## src/rtl/adder_arbiter.sv

```systemverilog
// Two-requester round-robin front end for one shared multi-cycle adder.
// A single operation is in flight at a time; results carry a timeout flag.
module adder_arbiter #(
    parameter int unsigned TIMEOUT = 63
) (
    input  logic        clk,
    input  logic        rst_n,
    input  logic        req0,
    input  logic [31:0] a0,
    input  logic [31:0] b0,
    input  logic        cin0,
    input  logic [4:0]  ctrl0,
    input  logic        req1,
    input  logic [31:0] a1,
    input  logic [31:0] b1,
    input  logic        cin1,
    input  logic [4:0]  ctrl1,
    output logic        done0,
    output logic        done1,
    output logic [31:0] res_sum,
    output logic        res_cout,
    output logic        res_err,
    output logic        busy,
    output logic [31:0] add_a,
    output logic [31:0] add_b,
    output logic        add_cin,
    output logic [4:0]  add_ctrl,
    output logic        add_start,
    input  logic [31:0] add_sum,
    input  logic        add_cout,
    input  logic        add_out_en
);

    typedef enum logic [1:0] {IDLE, ISSUE, WAIT, RESP} state_t;

    localparam logic [5:0] TO_CNT = 6'(TIMEOUT);

    state_t     state, state_nx;
    logic [5:0] wait_cnt;
    logic       last;
    logic       id;
    logic       grant_vld;
    logic       grant_id;
    logic       timed_out;

    // Tie goes to whoever was not served last; otherwise the lone requester.
    always_comb begin
        grant_vld = req0 | req1;
        grant_id  = req1;
        if (req0 && req1)
            grant_id = ~last;
    end

    // The result strobe beats the timeout when both land in the same cycle.
    assign timed_out = !add_out_en && (wait_cnt == TO_CNT);

    always_comb begin
        state_nx = state;
        case (state)
            IDLE:    if (grant_vld) state_nx = ISSUE;
            ISSUE:   state_nx = WAIT;
            WAIT:    if (add_out_en || timed_out) state_nx = RESP;
            RESP:    state_nx = IDLE;
            default: state_nx = IDLE;
        endcase
    end

    always_ff @(posedge clk or negedge rst_n) begin
        if (!rst_n)
            state <= IDLE;
        else
            state <= state_nx;
    end

    always_ff @(posedge clk or negedge rst_n) begin
        if (!rst_n) begin
            wait_cnt <= '0;
            last     <= 1'b1;
            id       <= 1'b0;
            add_a    <= '0;
            add_b    <= '0;
            add_cin  <= 1'b0;
            add_ctrl <= '0;
            res_sum  <= '0;
            res_cout <= 1'b0;
            res_err  <= 1'b0;
        end else begin
            case (state)
                IDLE: begin
                    if (grant_vld) begin
                        id       <= grant_id;
                        add_a    <= grant_id ? a1    : a0;
                        add_b    <= grant_id ? b1    : b0;
                        add_cin  <= grant_id ? cin1  : cin0;
                        add_ctrl <= grant_id ? ctrl1 : ctrl0;
                    end
                end
                ISSUE: wait_cnt <= '0;
                WAIT: begin
                    if (add_out_en) begin
                        res_sum  <= add_sum;
                        res_cout <= add_cout;
                        res_err  <= 1'b0;
                    end else if (timed_out) begin
                        res_sum  <= '0;
                        res_cout <= 1'b0;
                        res_err  <= 1'b1;
                    end else begin
                        wait_cnt <= wait_cnt + 6'd1;
                    end
                end
                RESP: last <= id;
                default: ;
            endcase
        end
    end

    // All pulses decode registered state only, so no input reaches them.
    assign add_start = (state == ISSUE);
    assign busy      = (state != IDLE);
    assign done0     = (state == RESP) && !id;
    assign done1     = (state == RESP) &&  id;

endmodule

```

## config.mk

```make
export PLATFORM = asap7
export DESIGN_NAME = adder_arbiter
export DESIGN_NICKNAME = d
export VERILOG_FILES = /design/src/rtl/adder_arbiter.sv
export SDC_FILE = /design/constraint.sdc
export NUM_CORES = 1
export LEC_CHECK = 0
export ABC_CLOCK_PERIOD_IN_PS = 1011
export BUFFER_PORTS_ARGS = -buffer_cell BUFx2_ASAP7_75t_R
export CAP_MARGIN = 30
export CORE_ASPECT_RATIO = 1.1
export CORE_UTILIZATION = 50
export CORNER = WC
export DETAILED_ROUTE_END_ITERATION = 12
export GPL_TIMING_DRIVEN = 0
export PLACE_DENSITY = 0.86
export SYNTH_ARGS = -nofsm -noshare
export SYNTH_HDL_FRONTEND = slang
export SYNTH_SLANG_ARGS = --single-unit
export TNS_END_PERCENT = 10
```

## constraint.sdc

```tcl
# times in ps, capacitances in fF
create_clock -name clk -period 1011 [get_ports clk]
set_clock_uncertainty 10 [all_clocks]
set_input_delay 101.1 -clock clk [delete_from_list [all_inputs] [get_ports clk]]
set_output_delay 101.1 -clock clk [all_outputs]
set_load 0.5 [all_outputs]
```

# [After elaboration in Yosys (flattened, before gate mapping)]
# Cells that the tools add are included.
# W data, S select, Z words.
[word_totals] reg_bits=114 latchBits=0 ram_bits=0 rom_bits=0 input_bits=178 output_inout_bits=108 word_cells=54 mem_count=0
[classes] n_addsub=1 n_mul=0 n_div=0 n_lt_le_gt_ge=0 n_eq_ne=8 n_shift=0 mux=17 bitwise=2 reduce_logical=15
[ops] cell="$mux W32" count=4
[ops] cell="$mux W6" count=2
[ops] cell="$pmux W6 S2" count=1
[ops] cell="$ne A2 B2 Y1 const B" count=4
[ops] cell="$pmux W2 S4" count=1
[ops] cell="$add A6 B1 Y6 const B" count=1
[ops] cell="$eq A6 B6 Y1 const B" count=1
[ops] cell="$mux W1" count=6
[ops] cell="$reduce_and A2 Y1" count=3
[ops] cell="$reduce_bool A2 Y1" count=3
[ops] cell="$mux W5" count=1
[ops] cell="$eq A2 B2 Y1 const B" count=2
[ops] cell="$logic_and A1 B1 Y1" count=4
[ops] cell="$mux W2" count=2
[ops] cell="$reduce_and A3 Y1" count=1
[ops] cell="$eq A2 B1 Y1 const B" count=1
[ops] cell="$logic_not A1 Y1" count=2
[ops] cell="$logic_not A2 Y1" count=1
[ops] cell="$logic_or A1 B1 Y1" count=1
[ops] cell="$not A1 Y1" count=1
[ops] cell="$or A1 B1 Y1" count=1

# [Logic depth before layout (Yosys ltp)]
# Gate-level depths: netlist of the first run.
[logic_depth] ltp_word=5 mapped_depth=7 depth_no_buf=4

# [Worst setup path before layout of the first run]
# No wires, ideal clock.
[synth_path] path_kind="register to register" start="register wait_cnt[2]" end="register res_cout" setup_ps=10.9 arrival_ps=362.9 required_time_ps=990.1 path_slack_ps=627.2 stages_incl_launch_ff=7 n_path_buf=2 period_less_slack_ps=383.8 cell_sequence="DFFASRHQNx1 -> OR4x1 -> OAI21x1 -> NAND2x2 -> BUFx6f -> AO32x1 -> BUFx3"
[synth_via] elab_chain_len=4
[synth_lines] element="start, declared" line="39" rtl="logic [5:0] wait_cnt;"
[synth_lines] element="start signal, assigned" line="109" rtl="wait_cnt <= wait_cnt + 6'd1;"
[synth_lines] element="$eq A6 B6 Y1" line="55" rtl="assign timed_out = !add_out_en && (wait_cnt == TO_CNT);"
[synth_lines] element="$logic_and A1 B1 Y1" line="55"
[synth_lines] element="$reduce_bool A2 Y1 (no source line)"
[synth_lines] element="$reduce_and A2 Y1 (no source line)"
[synth_lines] element="end signal, assigned" line="102" rtl="res_cout <= add_cout;"
[synth_lines] element="end, declared" line="21" rtl="output logic res_cout,"
# No other way between the ends.
# A chain may end at the register's enable or synchronous reset.

# [Worst setup path in the final report of the first run]
[layout_path] start="register state[0]" end="output done0"
[layout_via] elab_chain_len=2
[layout_lines] element="start, declared" line="38" rtl="state_t state, state_nx;"
[layout_lines] element="start signal, assigned" line="72" rtl="state <= state_nx;"
[layout_lines] element="$eq A2 B2 Y1" line="121" rtl="assign done0 = (state == RESP) && !id;"
[layout_lines] element="$logic_and A1 B1 Y1" line="121"
[layout_lines] element="end, declared" line="18" rtl="output logic done0,"
# No other way between the ends.

==> results of run 1 <==
==> cell families after synthesis <==
family / count (synthesis)
AND/OR/NAND/NOR: 24
other: 1
adder cells (fa/ha/maj): 1
AO/OA/AOI/OAI: 261
buffers and inverters: 208
flip-flops: 114
==> path summary, 6_finish.rpt <==
check                                         from                 endpoint  slack [ps]
setup / recovery              state[0]$_DFFE_PN0P_                    done0         486
hold / removal                               b0[2]     add_b[2]$_DFFE_PN0P_          27
setup reg to reg           wait_cnt[2]$_DFFE_PN0P_  res_sum[22]$_DFFE_PN0P_         584
hold reg to reg            wait_cnt[5]$_DFFE_PN0P_  wait_cnt[5]$_DFFE_PN0P_          72
max in group asynchronous                    rst_n         last$_DFFE_PN1P_         892
min in group asynchronous                    rst_n    add_b[10]$_DFFE_PN0P_          28
==> registers in the layout, summed over array words and instances (netlist names) <==
| signal | flops |
|---|---|
| add_a | 32 |
| add_b | 32 |
| add_cin | 1 |
| add_ctrl | 5 |
| id | 1 |
| last | 1 |
| res_cout | 1 |
| res_err | 1 |
| res_sum | 32 |
| state | 2 |
| wait_cnt | 6 |
==> worst reg2reg max path, stage delays in order (launching register included) <==
cell and delay, ps:
DFFASRHQNx1 118, OR4x1 81, OAI21x1 53, NAND2x2 38
BUFx6f 39, AO32x1 48, BUFx3 29
==> layer usage <==
metal | wire length [µm] | global-route usage [%]
M6 | 0 | 0
M7 | 0 | 0
M5 | 144 | 4.87
M3 | 1070 | 20.7
M4 | 432 | 8.02
M2 | 728 | 22.1
==> report_power, final <==
group / internal [mW] / total (mW) / switching, mW / leakage, nW
Sequential: 0.180 / 0.203 / 0.0232 / 281
Combinational: 0.175 / 0.312 / 0.136 / 957
Clock: 0.0787 / 0.118 / 0.0395 / 102
==> synthesized netlist by cell type (all sizes together) <==
cell type	count
DFFASRHQN	114
INV	113
BUF	95
OA21	73
OA211	71
AO211	70
AO32	35
OAI21	8
OR4	6
OR3	5
AND2	3
AND3	3
NAND2	2
NOR2	2
OR2	2
AO21	1
AOI211	1
AOI22	1
MAJ	1
OAI22	1
OR5	1
TIEHI	1
==> per-stage QoR <==
stage               hold slack (ps)  total power, mW  worst slack [ps]  area, µm²
floorplan                      48.3            0.423               627        102
global placement               72.1            0.513               443        126
detailed placement             73.1            0.518               550        127
CTS                            24.5            0.637               482        132
global route                   19.8            0.656               467        132
finish                         26.9            0.634               486        132
==> final cells by class <==
cell class | instances | area, µm²
Buffer | 95 | 7.74
Clock buffer | 29 | 5.04
Clock inverter | 2 | 0.146
Fill cell | 897 | 57.0
Inverter | 113 | 6.28
Multi-Input combinational cell | 286 | 40.1
Sequential cell | 114 | 43.2
Tap cell | 106 | 3.09
Tie cell | 114 | 4.99
Timing Repair Buffer | 288 | 21.8
==> impl_metrics.py, run 1 <==
metrics = {
    "yosys": {
        "synth_top_area_cell": "DFFASRHQNx1",
        "synth.area.top_cells": "DFFASRHQNx1 44%, AO211x2 17%, OA211x2 8.5%",
        "synth_simple_gate_area_share_pct": 2.35,
        "synth_fa_ha_area_share_pct": 0.135,
        "synthCells": 609,
        "synth_xor_area_share_pct": 0,
        "netlist_area_um2": 97.3,
        "ys_warn_count": 1,
        "synth-compound-area-share_pct": 38.7,
        "seq_area_frac_synth_pct": 44.4,
        "synth_top_area_share_pct": 44.4,
        "ys_seq_elements": 114,
        "yosysUniqueCellTypes": 28,
        "synth_comb_area_leader": "compound AO/OA/AOI/OAI gates",
        "synth.avg_cell_area_um2": 0.160,
    },
    "setup_path": {
        "cp.buffers_inverters": 4,
        "required_ps": 900,
        "max_stage_delay_ps": 85,
        "worst_ep_arrival_time_ps": 414,
        "crit_cells": 5,
        "cp_common_cell": "BUFx2",
        "crit_fanout": 9,
        "reg2reg_depth": 6,
        "crit_chain": "BUFx3, INVx1, AND3x1, BUFx2, BUFx2",
        "worstSetupPathType": "reg2out",
        "cp_top_family": "buffers and inverters",
        "cp_slowest_cell": "DFFASRHQNx1",
        "crit_path_start_kind": "flop",
        "endpoint_kind": "output pin",
    },
    "final_layout": {
        "n_antenna_cell": 0,
        "nNetsFinal": 1207,
        "finalNonFillerCells": 1147,
        "final_common_cell": "BUFx2",
        "area_delta_synth_final_pct": 35.9,
        "mostFrequentLayoutCells": "341 x BUFx2, 114 x DFFASRHQNx1, 114 x TIEHIx1, 82 x INVx1, 73 x OA21x2",
        "utilization_pct": 69.9,
        "drive_above_1_share_pct": 64.1,
    },
    "cts": {
        "htreeDepth": 4,
        "hold_buffers": 2,
        "path_clk_slew_ps": 21,
        "root_buffer": "BUFx4",
        "clkLatencyLatePin_ps": 120,
        "cts.sinks": 114,
        "post-cts-setup-buffer-count": 0,
        "cts_tree": "done",
        "ctsLongestPathBuffers": 2,
        "cts_resized": 0,
        "numCtsBuffers": 17,
    },
    "sta": {
        "hold_viol_final": 0,
        "rsz0062_at_grt": "false",
        "fin_crit_ps": 525,
        "drv_slew": 0,
        "finalSetupTns_ps": 0,
        "fmax_mhz": 1900,
        "timing.slew.headroom_pct": 62.2,
        "setup_viol": 0,
        "worst_pin_slew_ps": 121,
        "fin_crit_sh_pct": 52.0,
    },
    "placement": {
        "io_buffers": 284,
        "gp_congestion": 0.600,
        "dpl.hpwl_um": 1910,
        "dp.cells": 1114,
    },
    "floorplan": {
        "die_area_um2": 255,
        "die_h_um": 16.6,
        "row_count": 53,
        "core_um2": 189,
        "start_util_pct": 51.4,
        "fp.dieW_um": 15.3,
        "ios": 286,
    },
    "power_and_ir_drop": {
        "p_leak_nw": 1340,
        "peakVddDrop_mv": 1.40,
        "powerDensity_mw_per_mm2": 4790,
    },
    "global_route": {
        "grt_max_degree": 50,
        "grt_pass1_vias": 7214,
        "overflow": 0,
        "track_usage_pct": 11.2,
        "grt_pass1_wl_um": 3600,
    },
    "hold_path": {
        "hold_depth": 3,
        "hp-class": "in2reg",
    },
    "run_status": {
        "status": "finished, final reports clean",
    },
    "routing": {
        "routed_wl_um": 2370,
        "wl_per_cell_um": 2.07,
        "num_vias": 7519,
        "dr.pass1.iters": 4,
        "drt_iter0_drc": 164,
        "drc": 0,
        "routed_via_density": 6.56,
        "ant_nets": 0,
    },
    "flow_run": {
        "drv_cap": 0,
    },
}
Note: power is estimated with default switching activity, not from simulation.
==> run 2: changes to the inputs <==
--- a/config.mk
+++ b/config.mk
@@ -5,7 +5,7 @@
 export SDC_FILE = /design/constraint.sdc
 export NUM_CORES = 1
 export LEC_CHECK = 0
-export ABC_CLOCK_PERIOD_IN_PS = 1011
+export ABC_CLOCK_PERIOD_IN_PS = 520
 export BUFFER_PORTS_ARGS = -buffer_cell BUFx2_ASAP7_75t_R
 export CAP_MARGIN = 30
 export CORE_ASPECT_RATIO = 1.1
==> constraint.sdc (replaced) <==
# times in ps, capacitances in fF
create_clock -name clk -period 520 [get_ports clk]
set_clock_uncertainty 10 [all_clocks]
set_input_delay 52 -clock clk [delete_from_list [all_inputs] [get_ports clk]]
set_output_delay 52 -clock clk [all_outputs]
set_load 0.5 [all_outputs]
==> impl_metrics.py, run 2 (same netlist as run 1, synthesis figures left out) <==
metrics = {
    "final_layout": {
        "drive_above_1_share_pct": 67.9,
        "finalNonFillerCells": 1270,
        "top_regs": "add_a (32), add_b (32), res_sum (32)",
        "utilization_pct": 74.6,
        "area_delta_synth_final_pct": 45.2,
        "nNetsFinal": 1330,
        "n_antenna_cell": 0,
        "mostFrequentLayoutCells": "464 x BUFx2, 114 x DFFASRHQNx1, 114 x TIEHIx1, 82 x INVx1, 73 x OA21x2",
        "final_common_cell": "BUFx2",
    },
    "routing": {
        "routed_via_density": 6.75,
        "drc": 0,
        "ant_nets": 0,
        "drt_iter0_drc": 199,
        "wl_per_cell_um": 2.24,
        "num_vias": 8574,
        "dr.pass1.iters": 4,
        "routed_wl_um": 2850,
    },
    "cts": {
        "cts.sinks": 114,
        "ctsLongestPathBuffers": 2,
        "clkLatencyLatePin_ps": 120,
        "cts_resized": 0,
        "root_buffer": "BUFx4",
        "cts_tree": "done",
        "path_clk_slew_ps": 21,
        "numCtsBuffers": 17,
        "htreeDepth": 4,
        "post-cts-setup-buffer-count": 0,
    },
    "floorplan": {
        "ios": 286,
        "row_count": 53,
        "die_h_um": 16.6,
        "start_util_pct": 51.4,
        "die_area_um2": 255,
        "core_um2": 189,
        "fp.dieW_um": 15.3,
    },
    "sta": {
        "fin_crit_sh_pct": 91.7,
        "timing.slew.headroom_pct": 61.7,
        "rsz0062_at_grt": "false",
        "setup_viol": 0,
        "fmax_mhz": 2100,
        "worst_pin_slew_ps": 123,
        "fin_crit_ps": 477,
        "finalSetupTns_ps": 0,
        "hold_viol_final": 0,
        "drv_slew": 0,
    },
    "power_and_ir_drop": {
        "p_leak_nw": 1460,
        "finalPower_mw": 1.26,
        "peakVddDrop_mv": 2.83,
        "powerDensity_mw_per_mm2": 8920,
    },
    "global_route": {
        "track_usage_pct": 12.6,
        "grt_pass1_wl_um": 4080,
        "overflow": 0,
        "grt_pass1_vias": 7937,
        "grt_max_degree": 50,
    },
    "placement": {
        "dpl.hpwl_um": 1910,
        "io_buffers": 284,
        "dp.cells": 1114,
        "gp_congestion": 0.600,
    },
    "setup_path": {
        "endpoint_kind": "output pin",
        "required_ps": 458,
        "crit_path_start_kind": "flop",
        "worst_ep_arrival_time_ps": 415,
        "worstSetupPathType": "reg2out",
        "crit_path_start": "state[0]$_DFFE_PN0P_",
        "worst_r2r_startpoint": "wait_cnt[2]$_DFFE_PN0P_",
        "crit_fanout": 9,
    },
    "hold_path": {
        "hold_path_startpoint": "b0[6]",
        "hp-class": "in2reg",
    },
    "run_status": {
        "status": "finished, final reports clean",
    },
    "flow_run": {
        "drv_cap": 0,
    },
}
run 2: cell types whose count changed in the layout (fill, tap and decap cells not counted), sizes merged:
cell  previous run  this run
BUF            412       535
run 2: what timing repair did:
item                                   4_1_cts  5_1_grt
setup endpoints to repair                    0        0
endpoints found under the hold margin      218       17
hold buffers                               108       17
run 2: layout make-up:
| class | count | area, µm² |
|---|---|---|
| plain buffers | 95 | 7.74 |
| clock buffers | 29 | 5.04 |
| clock inverters | 2 | 0.146 |
| fillers | 763 | 48.0 |
| inverters | 113 | 6.28 |
| multi-input cells | 286 | 40.1 |
| flip-flops and latches | 114 | 43.2 |
| well taps | 106 | 3.09 |
| tie cells | 114 | 4.99 |
| repair buffers | 411 | 30.7 |
run 2: critical path, stage by stage (launching register included):
cell	delay [ps]
DFFASRHQNx1	85
BUFx3	45
INVx1	57
AND3x1	49
BUFx2	31
BUFx2	27
run 2: power by group:
group | internal [mW] | switching (mW) | total (mW)
clock | 0.153 | 0.0784 | 0.232
sequential | 0.350 | 0.0465 | 0.397
combinational | 0.350 | 0.281 | 0.632
run 2: path summary, 6_finish.rpt:
path	end	slack (ps)	cells after the start
setup reg to reg	res_sum[20]$_DFFE_PN0P_	90	6
hold reg to reg	wait_cnt[5]$_DFFE_PN0P_	73	1
max in group asynchronous	last$_DFFE_PN1P_	396	5
min in group asynchronous	add_b[13]$_DFFE_PN0P_	28	5
hold / removal	add_b[6]$_DFFE_PN0P_	5	4
setup / recovery	done0	43	5
run 2: per-stage QoR:
step	cell area [µm²]	hold WS [ps]	setup slack, ps
after detailed placement	127	52.7	100
after global placement	126	72.1	1.59
after global routing	141	-0.556	24.8
after floorplan	102	-0.842	136
final	141	5.25	43.4
after CTS	140	1.66	40.0
run 2: routing by layer:
layer | vias to the layer above | track usage, % | wire length [µm]
M6 | 2 | 0 | 0
M2 | 4447 | 25.0 | 828
M1 | 3099 | - | -
M5 | 2 | 4.71 | 146
M7 | - | 0 | 0
M4 | 156 | 7.89 | 494
M3 | 868 | 24.8 | 1380
==> run 3: changes to the inputs <==
--- a/config.mk
+++ b/config.mk
@@ -5,6 +5,7 @@
 export SDC_FILE = /design/constraint.sdc
 export NUM_CORES = 1
 export LEC_CHECK = 0
+export ABC_AREA = 1
 export ABC_CLOCK_PERIOD_IN_PS = 520
 export BUFFER_PORTS_ARGS = -buffer_cell BUFx2_ASAP7_75t_R
 export CAP_MARGIN = 30
@@ -13,7 +14,7 @@
 export CORNER = WC
 export DETAILED_ROUTE_END_ITERATION = 12
 export GPL_TIMING_DRIVEN = 0
-export PLACE_DENSITY = 0.86
+export PLACE_DENSITY = 0.87
 export SYNTH_ARGS = -nofsm -noshare
 export SYNTH_HDL_FRONTEND = slang
 export SYNTH_SLANG_ARGS = --single-unit
==> impl_metrics.py, run 3 <==
metrics = {
    "sta": {
        "timing.slew.headroom_pct": 35.0,
        "fmax_mhz": 2230,
        "setup_viol": 0,
        "hold_viol_final": 0,
        "worst_pin_slew_ps": 208,
        "holdWs_ps": 6.24,
        "fin_ws_ps": 72.1,
        "fin_crit_sh_pct": 86.1,
        "rsz0062_at_grt": "false",
        "drv_slew": 0,
        "fin_crit_ps": 448,
    },
    "routing": {
        "dr.pass1.iters": 4,
        "routed_wl_um": 3110,
        "drt_iter0_drc": 161,
        "ant_nets": 0,
        "wl_m3_um": 1660,
        "wl_m4_um": 369,
        "wl_m2_um": 821,
        "wl_per_cell_um": 2.10,
        "drc": 0,
        "routed_via_density": 6.26,
        "num_vias": 9284,
    },
    "setup_path": {
        "worst_ep_arrival_time_ps": 528,
        "crit_chain": "INVx1, AO21x1, BUFx2, INVx2, BUFx2, OAI21x1, OAI22x1, BUFx2",
        "max_stage_delay_ps": 82,
        "crit_path_start_kind": "flop",
        "cp.buffers_inverters": 5,
        "reg2reg_depth": 8,
        "endpoint_kind": "flop",
        "r2r-end": "add_a[7]$_DFFE_PN0P_",
        "worst_r2r_startpoint": "last$_DFFE_PN1P_",
        "r2r_slack_ps": 72,
        "crit_fanout": 10,
        "cp_common_cell": "BUFx2",
        "required_ps": 600,
        "worstSetupPathType": "reg2reg",
        "cp_slowest_cell": "DFFASRHQNx1",
        "cp_top_family": "buffers and inverters",
    },
    "placement": {
        "gp_congestion": 0.574,
        "preCtsSetupSlack_ps": 120,
        "io_buffers": 285,
        "dpl.hpwl_um": 1700,
    },
    "final_layout": {
        "utilization_pct": 85.8,
        "final-seq-area_um2": 43.2,
        "n_antenna_cell": 0,
        "mostFrequentLayoutCells": "660 x BUFx2, 116 x INVx1, 114 x DFFASRHQNx1, 114 x TIEHIx1, 78 x OAI21x1",
        "final_common_cell": "BUFx2",
        "top_regs": "add_a (32), add_b (32), res_sum (32)",
        "multi_input_comb_area_um2": 34.9,
        "nNetsFinal": 1545,
        "drive_above_1_share_pct": 55.1,
        "n_fill_cell": 647,
        "area_delta_synth_final_pct": 69.6,
    },
    "global_route": {
        "grt_max_degree": 44,
        "grt_use_m2_pct": 26.1,
        "overflow": 0,
        "grt_pass1_vias": 8091,
        "grt_pass1_wl_um": 3950,
        "track_usage_pct": 13.5,
        "use_m4_pct": 4.83,
        "busiest_layer": "M3",
        "use_m3_pct": 28.5,
    },
    "cts": {
        "root_buffer": "BUFx4",
        "cts.sinks": 114,
        "clkLatencyLatePin_ps": 123,
        "path_clk_slew_ps": 22,
        "cts_tree": "done",
        "ctsLongestPathBuffers": 2,
        "htreeDepth": 4,
        "numCtsBuffers": 17,
    },
    "yosys": {
        "synth.area.top_cells": "DFFASRHQNx1 50%, OAI22x1 12%, OAI21x1 10%",
        "ys_warn_count": 1,
        "synth_commonest_cells": "116 x INVx1, 114 x DFFASRHQNx1, 78 x OAI21x1, 77 x NOR2x1, 70 x OAI22x1",
        "ys.flop_type": "DFFASRHQNx1",
        "seq_area_frac_synth_pct": 49.5,
        "ys_seq_elements": 114,
        "synth-async-reset-ratio_pct": 100,
        "synth.avg_cell_area_um2": 0.148,
        "netlist_area_um2": 87.3,
        "synth_top_area_cell": "DFFASRHQNx1",
        "yosysUniqueCellTypes": 22,
        "synth_top_area_share_pct": 49.5,
        "synth.most_common_cell": "INVx1",
        "synthCells": 589,
    },
    "power_and_ir_drop": {
        "p_leak_nw": 1530,
        "finalPower_mw": 1.31,
        "powerDensity_mw_per_mm2": 8860,
        "peakVddDrop_mv": 4.10,
    },
    "floorplan": {
        "start_util_pct": 50.6,
        "ios": 286,
        "fp.dieW_um": 14.6,
        "row_count": 51,
        "core_um2": 173,
        "die_area_um2": 231,
        "die_h_um": 15.9,
    },
    "hold_path": {
        "hp-class": "in2reg",
        "min_delay_worst_endpoint": "add_a[5]$_DFFE_PN0P_",
        "hold_path_startpoint": "a0[5]",
        "hold_depth": 5,
    },
    "run_status": {
        "status": "finished, final reports clean",
    },
    "flow_run": {
        "drv_cap": 0,
    },
}
==> run 3: cell types whose count changed after synthesis, sizes merged, moves of 31 or more <==
cell	delta
AO21	+37
OAI21	+70
AO32	-35
AND2	+31
NOR2	+76
BUF	-59
OAI22	+69
OA211	-70
OA21	-73
AO211	-70
==> run 3: kinds of logic (layout without fill, tap and decap cells) <==
| family | Yosys count | count (layout) | share of synthesized area, % |
|---|---|---|---|
| AO/OA/AOI/OAI | 189 | 189 | 26.3 |
| XOR/XNOR | 3 | 3 | 0.551 |
| buffers and inverters | 155 | 833 | 10.4 |
| flip-flops | 114 | 114 | 49.5 |
| other | 1 | 114 | 0.0501 |
| AND/OR/NAND/NOR | 127 | 127 | 13.1 |
==> run 3: what timing repair did <==
action	CTS	global route
hold endpoints to repair	154	100
setup buffers	0	0
gates resized for setup	0	0
endpoints found under the setup margin	0	0
hold buffers	226	133
==> run 3: how the worst max path moves through the flow <==
stage | from | to | slack [ps] | cells after the start
2_1_floorplan | wait_cnt[0]$_DFFE_PN0P_ | res_sum[23]$_DFFE_PN0P_ | 147 | 6
3_3_place_gp | rst_n | last$_DFFE_PN1P_ | -16 | 1
3_5_place_dp | last$_DFFE_PN1P_ | add_ctrl[1]$_DFFE_PN0P_ | 120 | 7
4_1_cts | state[0]$_DFFE_PN0P_ | done1 | 77 | 4
5_1_grt | last$_DFFE_PN1P_ | add_a[29]$_DFFE_PN0P_ | 57 | 8
6_report | last$_DFFE_PN1P_ | add_a[7]$_DFFE_PN0P_ | 72 | 8
==> run 3: area by class of cell <==
class                           instances  share of cell area [%]
Buffer                                 36                    2.58
Clock buffer                           22                    2.86
Multi-Input combinational cell        319                    23.6
Tie cell                              114                    3.37
Clock inverter                         10                   0.591
Inverter                              119                    3.55
Sequential cell                       114                    29.2
Timing Repair Buffer                  646                    32.3
Tap cell                              102                    2.01
==> run 3: power breakdown <==
group	switching, mW	total (mW)	leakage [nW]	internal, mW
combinational	0.320	0.662	1160	0.341
sequential	0.0703	0.420	266	0.349
clock	0.0920	0.231	101	0.139
==> run 3: routing by layer <==
| layer | vias to the layer above | part of all wire, % |
|---|---|---|
| M4 | 255 | 12 |
| M6 | 0 | 0 |
| M1 | 3325 | - |
| M2 | 4820 | 26 |
| M3 | 884 | 53 |
| M7 | - | 0 |
| M5 | 0 | 8.2 |
==> run 3: metrics by stage <==
stage,area (µm²),TNS (ps),cells
after floorplan,92.2,0,702
after global placement,116,-15.8,1089
after detailed placement,117,0,1091
after CTS,138,0,1349
after global routing,148,0,1482
final,148,0,1482
==> run 3: worst reg2reg max path: stages, from the launching register on <==
cell,delay (ps)
DFFASRHQNx1,82
INVx1,20
AO21x1,34
BUFx2,52
INVx2,44
BUFx2,76
OAI21x1,39
OAI22x1,26
BUFx2,32
